[src/rtl/keccak_sponge_ctrl.sv]
// keccak_sponge_ctrl
//   Sponge sequencer for a Keccak-f[1600] datapath. It carries no data. It
//   tracks the rate-lane index, gates absorption of input-stream words, inserts
//   the SHA-3 padding lanes, kicks the permutation core, and sequences the
//   squeeze onto the output stream.
//
//   Optional feature: define KECCAK_CTRL_WDOG_EN to build the stall watchdog.
//   Without it, stall_timeout is tied low.
//
// Ports
//   ap_clk, ap_rst_n         clock, asynchronous active-low reset
//   s_tvalid/s_tlast/s_tready  input stream handshake
//   absorb_en                datapath XORs lane lane_idx with data or pad constant
//   pad_first / pad_last     pad constant select (0x06 in byte 0 / 0x80 in byte 7)
//   lane_idx                 current rate lane
//   state_clr                one-cycle pulse: zero the 1600-bit state
//   perm_start / perm_done   permutation core handshake pulses
//   m_tvalid/m_tlast/m_tready  output stream handshake (data = state lane lane_idx)
//   busy                     FSM not idle
//   stall_timeout            sticky watchdog flag
module keccak_sponge_ctrl #(
    parameter int RATE_WORDS  = 17,
    parameter int OUT_WORDS   = 4,
    parameter int WDOG_CYCLES = 1024
) (
    input  logic       ap_clk,
    input  logic       ap_rst_n,
    input  logic       s_tvalid,
    input  logic       s_tlast,
    output logic       s_tready,
    output logic       absorb_en,
    output logic       pad_first,
    output logic       pad_last,
    output logic [4:0] lane_idx,
    output logic       state_clr,
    output logic       perm_start,
    input  logic       perm_done,
    output logic       m_tvalid,
    output logic       m_tlast,
    input  logic       m_tready,
    output logic       busy,
    output logic       stall_timeout
);

    localparam logic [4:0] LAST_LANE = 5'(RATE_WORDS - 1);
    localparam logic [4:0] LAST_OUT  = 5'(OUT_WORDS - 1);

    typedef enum logic [2:0] {
        ST_IDLE,
        ST_ABSORB,
        ST_PERM,
        ST_PAD,
        ST_SQUEEZE
    } state_t;

    state_t     state, nxt_state;
    logic [4:0] nxt_lane;
    logic       pend_pad, nxt_pend;
    logic       final_blk, nxt_final;
    logic       s_hs, m_hs;

    // The cycle carrying state_clr is spent in ABSORB without accepting a
    // word, so the clear never coincides with the first absorb XOR.
    assign s_tready  = (state == ST_ABSORB) && !state_clr;
    assign s_hs      = s_tready && s_tvalid;
    assign absorb_en = s_hs || (state == ST_PAD);
    assign m_hs      = m_tvalid && m_tready;

    always_comb begin
        nxt_state = state;
        nxt_lane  = lane_idx;
        nxt_pend  = pend_pad;
        nxt_final = final_blk;
        case (state)
            ST_IDLE: begin
                nxt_lane = 5'd0;
                if (s_tvalid) nxt_state = ST_ABSORB;
            end
            ST_ABSORB: begin
                if (s_hs) begin
                    if (lane_idx == LAST_LANE) begin
                        // A tlast on the final rate lane leaves no room for
                        // padding: it goes into a fresh block after this perm.
                        nxt_lane  = 5'd0;
                        nxt_state = ST_PERM;
                        nxt_pend  = s_tlast;
                    end else begin
                        nxt_lane = lane_idx + 5'd1;
                        if (s_tlast) nxt_state = ST_PAD;
                    end
                end
            end
            ST_PAD: begin
                if (lane_idx == LAST_LANE) begin
                    nxt_lane  = 5'd0;
                    nxt_state = ST_PERM;
                    nxt_pend  = 1'b0;
                    nxt_final = 1'b1;
                end else begin
                    nxt_lane = lane_idx + 5'd1;
                end
            end
            ST_PERM: begin
                nxt_lane = 5'd0;
                if (perm_done) begin
                    if (pend_pad)       nxt_state = ST_PAD;
                    else if (final_blk) nxt_state = ST_SQUEEZE;
                    else                nxt_state = ST_ABSORB;
                end
            end
            ST_SQUEEZE: begin
                if (m_tready) begin
                    if (lane_idx == LAST_OUT) begin
                        nxt_lane  = 5'd0;
                        nxt_state = ST_IDLE;
                        nxt_final = 1'b0;
                    end else begin
                        nxt_lane = lane_idx + 5'd1;
                    end
                end
            end
            default: nxt_state = ST_IDLE;
        endcase
    end

    // Strobes are registered from the next-state decode so they line up with
    // the cycle in which the FSM occupies the corresponding state.
    always_ff @(posedge ap_clk or negedge ap_rst_n) begin
        if (!ap_rst_n) begin
            state      <= ST_IDLE;
            lane_idx   <= 5'd0;
            pend_pad   <= 1'b0;
            final_blk  <= 1'b0;
            state_clr  <= 1'b0;
            perm_start <= 1'b0;
            pad_first  <= 1'b0;
            pad_last   <= 1'b0;
            m_tvalid   <= 1'b0;
            m_tlast    <= 1'b0;
            busy       <= 1'b0;
        end else begin
            state      <= nxt_state;
            lane_idx   <= nxt_lane;
            pend_pad   <= nxt_pend;
            final_blk  <= nxt_final;
            state_clr  <= (state == ST_IDLE) && s_tvalid;
            perm_start <= (nxt_state == ST_PERM) && (state != ST_PERM);
            pad_first  <= (nxt_state == ST_PAD) && (state != ST_PAD);
            pad_last   <= (nxt_state == ST_PAD) && (nxt_lane == LAST_LANE);
            m_tvalid   <= (nxt_state == ST_SQUEEZE);
            m_tlast    <= (nxt_state == ST_SQUEEZE) && (nxt_lane == LAST_OUT);
            busy       <= (nxt_state != ST_IDLE);
        end
    end

`ifdef KECCAK_CTRL_WDOG_EN
    localparam int WDOG_W = $clog2(WDOG_CYCLES + 1);
    localparam logic [WDOG_W-1:0] WDOG_MAX = WDOG_W'(WDOG_CYCLES);

    logic [WDOG_W-1:0] wdog_cnt;
    logic              progress;

    assign progress = s_hs || m_hs || perm_done;

    always_ff @(posedge ap_clk or negedge ap_rst_n) begin
        if (!ap_rst_n) begin
            wdog_cnt      <= '0;
            stall_timeout <= 1'b0;
        end else begin
            if (!busy || progress)     wdog_cnt <= '0;
            else if (wdog_cnt != WDOG_MAX) wdog_cnt <= wdog_cnt + 1'b1;
            if (wdog_cnt == WDOG_MAX)  stall_timeout <= 1'b1;
        end
    end
`else
    logic unused_wdog;
    assign unused_wdog   = ^WDOG_CYCLES ^ m_hs;
    assign stall_timeout = 1'b0;
`endif

endmodule
[config.mk]
export PLATFORM = asap7
export DESIGN_NAME = keccak_sponge_ctrl
export DESIGN_NICKNAME = d
export VERILOG_FILES = /design/src/rtl/keccak_sponge_ctrl.sv
export SDC_FILE = /design/constraint.sdc
export NUM_CORES = 1
export LEC_CHECK = 0
export ABC_AREA = 1
export BUFFER_PORTS_ARGS = -buffer_cell BUFx4_ASAP7_75t_R
export CAP_MARGIN = 20
export CORE_AREA = 1 1 6.7 6.9
export CORNER = TC
export DETAILED_ROUTE_END_ITERATION = 10
export DIE_AREA = 0 0 7.7 7.9
export PLACE_DENSITY = 0.84
export SYNTH_ARGS = -nofsm -noshare
export SYNTH_HDL_FRONTEND = slang
export SYNTH_SLANG_ARGS = --single-unit
[constraint.sdc]
# times in ps, capacitances in fF
create_clock -name ap_clk -period 780 [get_ports ap_clk]
set_input_delay 39 -clock ap_clk [delete_from_list [all_inputs] [get_ports ap_clk]]
set_output_delay 39 -clock ap_clk [all_outputs]
set_load 1 [all_outputs]
==> run summary, run 1 <==
Placed cells -> 222
Die Height -> 7.90 um
Highest cell delay on the worst timing path -> 93 ps
Yosys reg bits -> 16
GRT Util Overall -> 7.46%
Crit. End Element -> output port
Largest cells by area after synthesis -> DFFASRHQNx1 32%, AOI21x1 9.7%, NAND2x1 6.9%
Post-CTS Setup Repair Bufs -> 0
Cts hold-fix bufs -> 1
Placer Congestion -> 0.498
Wire length of the first global-routing pass -> 563 um
CP Buf/Inv Count -> 3
Clock Path Buffers -> 2
CP max stage cell -> DFFASRHQNx1
TritonCTS buffer count -> 3
Post-synth cell types -> 28
Dpl hpwl -> 279 um
Vias -> 1292
WL/cell -> 1.44 um
Final Util -> 70.4%
Share of layout cells above drive strength 1 -> 26.6%
Mapped Cells -> 152
Worst Path Class, Setup -> flop to output port
ANT nets after route -> 0
Ports -> 21
VDD IR max -> 0.00455 V
Layout area overhead -> 18.3%
Synth top cells by count -> 28 x INVx1, 16 x AOI21x1, 16 x DFFASRHQNx1
FF-to-FF path depth -> 8
Status -> completed
CTS clk-pin slew, worst paths -> 26 ps
Startpoint of the worst register-to-register path -> state[1]
Crit path DAT -> 308 ps
Synth async-reset ratio -> 100%
Synthesized area -> 19.1 sq um
Cell family with most CP delay -> flip-flops
Share of the synthesized area in the top cell type -> 31.7%
Via/cell ratio -> 5.72
Yosys top cell by area -> DFFASRHQNx1
Fin crit share -> 44.4%
Core footprint -> 32.1 sq um
Hold slack -> 9.13 ps
# DRC -> 0
Final hold vios -> 0
Starting density of the core -> 59.5%
Dpl cell area -> 22.4 sq um
Drt initial violations -> 18
Leakage power -> 16.2 nW
GRT overflow -> 0
Clock root buffer -> BUFx2
Die ar. -> 60.8 sq um
NumNets Final -> 192
Clock skew -> 3.21 ps
Crit path cell chain -> INVx2, AND3x1, AOI21x1, INVx1, BUFx4
CP Data Required Time -> 741 ps
Drt total wl -> 326 um
Post-route cell area -> 22.6 sq um
Post-Layout Cell Count -> 226
Mapped Avg Cell Area -> 0.126 sq um
CTS tree -> built
Fillcell total -> 175
Final setup TNS -> 0 ps
Die X-Extent -> 7.70 um
Max-Cap Viols -> 0
CTS sink cnt -> 16
RSZ-0062 raised after global routing -> false
H-tree lvl count -> 1
Gates resized, CTS repair -> 0
Fmax -> 2890 MHz
Number of global-route vias before repair -> 1281
Power Density -> 6850 nW/um^2
Sequential area share after synthesis -> 31.7%
Diode count -> 0
# setup viols final -> 0
Worst path depth -> 5
Worst setup SP type -> flop
Top_reg_cell synth -> DFFASRHQNx1
FP Rows -> 21
Least-Margin Pin Slew -> 111 ps
Yosys warning total -> 1
Crit Path Max Fanout -> 10
Port buffer count -> 19
Largest net degree at the start of global routing -> 17
Tightest Hold Check Type -> input port to async pin
Drt pass-1 iters -> 2
Worst-Skew Late Latency -> 43 ps
Max-slew violation count -> 0
Minimum clock period -> 347 ps
CP startpoint -> state[1]
Top-count cell post-synth -> INVx1
Slew margin rel. -> 65.2%
## power by group
group | switching, mW | internal [mW]
sequential | 0.0113 | 0.0300
clock | 0.00698 | 0.00400
combinational | 0.0631 | 0.0397
total | 0.0813 | 0.0737
## kinds of logic (layout without fill, tap and decap cells)
family          count (synthesis)  in the layout  synth area share, %
xor+xnor                        1              1                0.838
compound gates                 32             32                 19.2
flops                          16             16                 31.7
simple gates                   59             59                 35.7
buf+inv                        42             59                 12.1
other cells                     2             17                0.457
## state kept, by name (all words and copies together) (netlist names)
signal / count
busy: 1
final_blk: 1
lane_idx: 5
m_tlast: 1
pad_first: 1
pad_last: 1
pend_pad: 1
perm_start: 1
state: 3
state_clr: 1
## worst reg2reg max path, stage delays in order (launching register included)
cell	delay [ps]
DFFASRHQNx1	93
INVx2	19
AND3x1	70
AOI21x1	39
OAI21x1	33
NAND2x2	17
NOR2x2	14
NAND2x2	11
NOR2x2	9
## final timing paths
check	endpoint	slack, ps
max in group asynchronous	lane_idx[2]	752
min in group ap_clk	state[1]	34
worst max-delay path	absorb_en	433
worst min register to register	pend_pad	59
worst max register to register	pad_last	458
worst min-delay path	lane_idx[3]	9
## final cells by class
type	instances	area (sq um)	share of cell area [%]
sequential	16	6.07	26.8
inverter	36	1.71	7.53
tap	42	1.22	5.41
multi-input combinational	92	10.7	47.1
clock buffer	3	0.219	0.966
timing repair buffer	20	2.01	8.89
tie	17	0.744	3.28
## metrics by stage
| stage | setup WS (ps) | power (mW) |
|---|---|---|
| 2_1_floorplan | 504 | 0.128 |
| 3_3_place_gp | 469 | 0.144 |
| 3_5_place_dp | 463 | 0.145 |
| 4_1_cts | 432 | 0.156 |
| 5_1_grt | 420 | 0.162 |
| 6_report | 433 | 0.155 |
## metal layers
metal  global-route usage, %  wire [um]  vias up
M1                         -          -      507
M2                      15.6        110      696
M3                      15.2        164       70
M4                      2.12         33       19
M5                      3.68         18        0
M6                         0          0        0
M7                         0          0        -
## layout by cell type (no fill, tap or decap)
cell type	instances
AND2x2	4
AND3x1	4
AO21x1	2
AO21x2	1
AOI21x1	16
AOI22x1	1
BUFx2	4
BUFx4	19
DFFASRHQNx1	16
INVx1	28
INVx2	7
INVx3	1
NAND2x1	15
NAND2x2	4
NAND3x1	4
NAND3x2	2
NOR2x1	15
NOR2x2	4
NOR3x1	4
NOR3x2	1
OA21x2	1
OAI21x1	11
OR3x1	1
OR4x1	1
TIEHIx1	16
TIELOx1	1
XOR2x2	1
(Power assumes the default switching activity.)
==> run 2, diff against run 1 <==
--- a/config.mk
+++ b/config.mk
@@ -8,11 +8,11 @@
 export ABC_AREA = 1
 export BUFFER_PORTS_ARGS = -buffer_cell BUFx4_ASAP7_75t_R
 export CAP_MARGIN = 20
-export CORE_AREA = 1 1 6.7 6.9
+export CORE_AREA = 1 1 7.2 7.4
 export CORNER = TC
 export DETAILED_ROUTE_END_ITERATION = 10
-export DIE_AREA = 0 0 7.7 7.9
-export PLACE_DENSITY = 0.84
+export DIE_AREA = 0 0 8.2 8.4
+export PLACE_DENSITY = 0.76
 export SYNTH_ARGS = -nofsm -noshare
 export SYNTH_HDL_FRONTEND = slang
 export SYNTH_SLANG_ARGS = --single-unit
==> constraint.sdc (replaced) <==
# times in ps, capacitances in fF
create_clock -name ap_clk -period 300 [get_ports ap_clk]
set_input_delay 15 -clock ap_clk [delete_from_list [all_inputs] [get_ports ap_clk]]
set_output_delay 15 -clock ap_clk [all_outputs]
set_load 1 [all_outputs]
==> run 2 against run 1 <==
- power grew to 2.8 times the previous value
- final cell count grew 7.1%
- via count grew 2.3%
- register-to-register slack lost 450 ps
- design area grew 5.8%
- sequential power grew 130%
- clock skew grew 0.62 ps
- sequential share of layout area shrank 1.5 points
- largest power group unchanged
- highest routed layer unchanged
==> run summary, run 2 (synthesized netlist as in run 1, its figures left out) <==
GRT overflow -> 0
Clock skew -> 3.83 ps
# DRC -> 0
NumNets Final -> 203
Fmax -> 3420 MHz
Internal power -> 0.222 mW
Clock root buffer -> BUFx2
ANT nets after route -> 0
Drt pass-1 iters -> 4
Ports -> 21
Worst-Skew Late Latency -> 45 ps
Sw frac -> 49.6%
Starting density of the core -> 50.1%
CP Data Required Time -> 328 ps
Drt total wl -> 333 um
Top Registers -> lane_idx (5), state (3)
Final hold vios -> 0
TritonCTS buffer count -> 3
Wire length of the first global-routing pass -> 566 um
Crit Path Max Fanout -> 5
Vias -> 1322
CTS clk-pin slew, worst paths -> 30 ps
CTS tree -> built
H-tree lvl count -> 1
# setup viols final -> 0
Port buffer count -> 19
Tightest Hold Check Type -> input port to flop
Layout area overhead -> 25.1%
Final Util -> 62.7%
Least-Margin Pin Slew -> 69.9 ps
Placer Congestion -> 0.493
Largest net degree at the start of global routing -> 17
Fin crit share -> 97.5%
Leakage power -> 18.2 nW
Number of global-route vias before repair -> 1286
Max FFs per register -> 5
Final setup TNS -> 0 ps
Diode count -> 0
Share of layout cells above drive strength 1 -> 31.6%
Worst setup SP type -> flop
Clk network pwr share -> 9.4%
Status -> completed
M2 wire length -> 125 um
Drt initial violations -> 25
Fillcell total -> 220
GRT Util Overall -> 6.65%
Max-Cap Viols -> 0
FF-to-FF path depth -> 11
Worst setup margin -> 7.44 ps
Die X-Extent -> 8.20 um
Die Height -> 8.40 um
Minimum clock period -> 293 ps
WL M3 -> 168 um
FP Rows -> 23
DP Worst Slack -> 12.1 ps
WL M4 -> 24 um
Comb power frac -> 68.8%
Die ar. -> 68.9 sq um
Hold path cells -> 4
CTS sink cnt -> 16
Clock Path Buffers -> 2
WL/cell -> 1.38 um
Core footprint -> 38.2 sq um
Reg power frac -> 21.7%
Crit. End Element -> flop
Power Density -> 18400 nW/um^2
P_sw -> 0.219 mW
Most common cell after layout, fill and taps aside -> INVx1
Crit path DAT -> 321 ps
VDD IR max -> 0.00641 V
Slew margin rel. -> 78.2%
Worst Path Class, Setup -> flop to flop
Most flops, register -> lane_idx
Dpl hpwl -> 285 um
Via/cell ratio -> 5.46
Max-slew violation count -> 0
Most frequent cells in the layout -> 28 x INVx1, 19 x BUFx4, 16 x AOI21x1, 16 x DFFASRHQNx1, 16 x TIEHIx1
[run 2: final timing paths]
| check | from | to | slack (ps) |
|---|---|---|---|
| max in group asynchronous | ap_rst_n | state_clr | 270 |
| worst min-delay path | perm_done | state[1] | 7 |
| worst max register to register | state[0] | pad_last | 7 |
| worst max-delay path | state[0] | pad_last | 7 |
| worst min register to register | pend_pad | pend_pad | 59 |
| min in group asynchronous | ap_rst_n | lane_idx[3] | 8 |
[run 2: power by group through the flow]
| stage | clock network, mW | registers (mW) | logic, mW |
|---|---|---|---|
| floorplan | 0 | 0.0985 | 0.236 |
| global route | 0.0447 | 0.0970 | 0.318 |
| CTS | 0.0430 | 0.0959 | 0.303 |
| finish | 0.0416 | 0.0957 | 0.303 |
| global placement | 0 | 0.0972 | 0.300 |
| detailed placement | 0 | 0.0977 | 0.301 |
[run 2: what timing repair did]
item,CTS,global route
setup endpoints to repair,0,3
gates resized for setup,0,1
hold buffers,2,0
setup buffers,0,1
endpoints found under the hold margin,16,0
[run 2: critical path, stage by stage (launching register included)]
cell and delay, ps:
DFFASRHQNx1 88, INVx3 13, BUFx3 22, NAND3x2 20, AOI21x1 20, INVx2 26, AOI21x1 18, INVx1 13
NAND2x1 13, NOR2x1 19, NAND2x2 12, NOR2x2 9
[run 2: layout make-up]
class / instances / area, sq um / share of cell area (%)
inverter: 36 / 1.71 / 7.12
tie: 17 / 0.744 / 3.10
clock buffer: 4 / 0.394 / 1.64
multi-input combinational: 92 / 10.7 / 44.6
sequential: 16 / 6.07 / 25.3
tap: 46 / 1.34 / 5.60
timing repair buffer: 31 / 3.02 / 12.6
[run 2: per-stage QoR]
step                      std cells  hold WS, ps  instance area, sq um  total power, mW
after global placement          235         23.1                  23.3            0.398
after detailed placement        235         23.0                  23.3            0.399
after floorplan                 167        -6.16                  19.8            0.334
after CTS                       241         6.31                  23.9            0.442
final                           242         7.35                  24.0            0.440
after global routing            242         7.38                  24.0            0.460
[run 2: layer usage]
metal  up-vias  share of wire (%)  GRT usage [%]
M6           0                  0              0
M1         530                  -              -
M2         711                 38           13.8
M3          65                 50           14.3
M7           -                  0              0
M4          16                7.2           1.86
M5           0                4.2           2.45
==> run 3, diff against run 2 <==
--- a/config.mk
+++ b/config.mk
@@ -12,7 +12,7 @@
 export CORNER = TC
 export DETAILED_ROUTE_END_ITERATION = 10
 export DIE_AREA = 0 0 8.2 8.4
-export PLACE_DENSITY = 0.76
+export PLACE_DENSITY = 0.82
 export SYNTH_ARGS = -nofsm -noshare
 export SYNTH_HDL_FRONTEND = slang
 export SYNTH_SLANG_ARGS = --single-unit
==> run 3 against run 2 <==
- sequential cell count unchanged
- clock skew is 0.21 ps higher
- design area shrank 0.73%
- hold slack improved by 1.4 ps
- combinational power about the same
- sequential power shrank 1%
- global-route usage increased by 0.19 points
- routed wire length grew 5.4%
==> run summary, run 3 (synthesized netlist as in run 1, its figures left out) <==
WL/cell -> 1.46 um
TritonCTS buffer count -> 3
H-tree lvl count -> 1
NumNets Final -> 203
VDD IR max -> 0.00516 V
Clock skew -> 4.04 ps
Power Density -> 18100 nW/um^2
Core footprint -> 38.2 sq um
Max-slew violation count -> 0
Clock Path Buffers -> 2
Worst hold start -> perm_done
Worst setup SP type -> flop
Number of global-route vias before repair -> 1302
Vias -> 1336
Ports -> 21
# setup viols final -> 0
Final Util -> 62.2%
DP Worst Slack -> 3.04 ps
Drt total wl -> 351 um
FP Rows -> 23
Power Total -> 0.430 mW
Worst setup margin -> 8.57 ps
Status -> completed
Minimum clock period -> 291 ps
Placer Congestion -> 0.500
Worst Hold End -> state[1]
Layout area overhead -> 24.2%
Final hold vios -> 0
Drt initial violations -> 31
# DRC -> 0
Startpoint of the worst register-to-register path -> state[1]
Crit. End Element -> output port
GRT overflow -> 0
R2R setup slack -> 9 ps
Via/cell ratio -> 5.54
Max FFs per register -> 5
Slew margin rel. -> 77.3%
Top Registers -> lane_idx (5), state (3)
Largest net degree at the start of global routing -> 17
Diode count -> 0
CP Data Required Time -> 285 ps
Dpl hpwl -> 303 um
Fmax -> 3430 MHz
CTS sink cnt -> 16
R2R Path End -> pad_last
Fin crit share -> 97.1%
Tightest Hold Check Type -> input port to flop
FF-to-FF path depth -> 10
CTS clk-pin slew, worst paths -> 28 ps
Hold slack -> 8.71 ps
Worst Path Class, Setup -> flop to output port
CTS tree -> built
Share of layout cells above drive strength 1 -> 31.3%
Clock root buffer -> BUFx2
Hold path cells -> 4
Crit path DAT -> 276 ps
Crit Path Max Fanout -> 4
GRT Util Overall -> 6.84%
Most frequent cells in the layout -> 28 x INVx1, 19 x BUFx4, 16 x AOI21x1, 16 x DFFASRHQNx1, 16 x TIEHIx1
Most common cell after layout, fill and taps aside -> INVx1
Drt pass-1 iters -> 2
ANT nets after route -> 0
Port buffer count -> 19
Least-Margin Pin Slew -> 72.5 ps
Worst-Skew Late Latency -> 44 ps
Die Height -> 8.40 um
Wire length of the first global-routing pass -> 588 um
Most flops, register -> lane_idx
Final setup TNS -> 0 ps
Die ar. -> 68.9 sq um
RSZ-0062 raised after global routing -> false
Max-Cap Viols -> 0
Die X-Extent -> 8.20 um
Leakage power -> 17.9 nW
Starting density of the core -> 50.1%
-- run 3: cell count changes in the layout (fill, tap and decap cells not counted), sizes merged --
cell	previous run	this run
BUF	35	34
-- run 3: per-stage QoR --
step,std cells,cell area (sq um)
2_1_floorplan,167,19.8
3_3_place_gp,234,23.2
3_5_place_dp,234,23.2
4_1_cts,240,23.7
5_1_grt,241,23.8
6_report,241,23.8
-- run 3: area by class of cell --
| type | instances | area [sq um] |
|---|---|---|
| Clock buffer | 3 | 0.219 |
| Fill cell | 204 | 14.4 |
| Inverter | 36 | 1.71 |
| Multi-Input combinational cell | 92 | 10.7 |
| Sequential cell | 16 | 6.07 |
| Tap cell | 46 | 1.34 |
| Tie cell | 17 | 0.744 |
| Timing Repair Buffer | 31 | 3.02 |
-- run 3: routing by layer --
metal,GRT usage [%],wire (um),up-vias
M7,0,0,-
M6,0,0,0
M5,2.07,13,0
M4,1.98,23,17
M3,15.3,187,58
M2,13.8,127,732
M1,-,-,529
-- run 3: power by group --
| part | total (mW) | switching [mW] | internal [mW] |
|---|---|---|---|
| logic | 0.306 | 0.184 | 0.123 |
| clock network | 0.0295 | 0.0191 | 0.0104 |
| registers | 0.0944 | 0.0165 | 0.0778 |
| total | 0.430 | 0.219 | 0.211 |
-- run 3: worst max-delay path by stage --
| stage | from | slack (ps) | to |
|---|---|---|---|
| 3_3_place_gp | state[0] | 10 | pad_last |
| 6_report | state[1] | 9 | absorb_en |
| 3_5_place_dp | state[0] | 3 | pad_last |
| 4_1_cts | state[1] | 5 | absorb_en |
| 5_1_grt | state[1] | 0.2 | absorb_en |
| 2_1_floorplan | state[1] | 24 | pad_last |
-- run 3: worst max-delay path, cell delays in order (launching register included) --
cell	delay, ps
DFFASRHQNx1	82
BUFx3	34
NAND3x2	25
NOR2x2	21
AOI21x1	25
INVx1	15
BUFx4	28
-- run 3: what timing repair did --
action	in CTS	in global routing
endpoints found under the setup margin	2	2
hold endpoints to repair	16	0
hold buffers	2	0
setup buffers	1	1
resized for setup	0	1
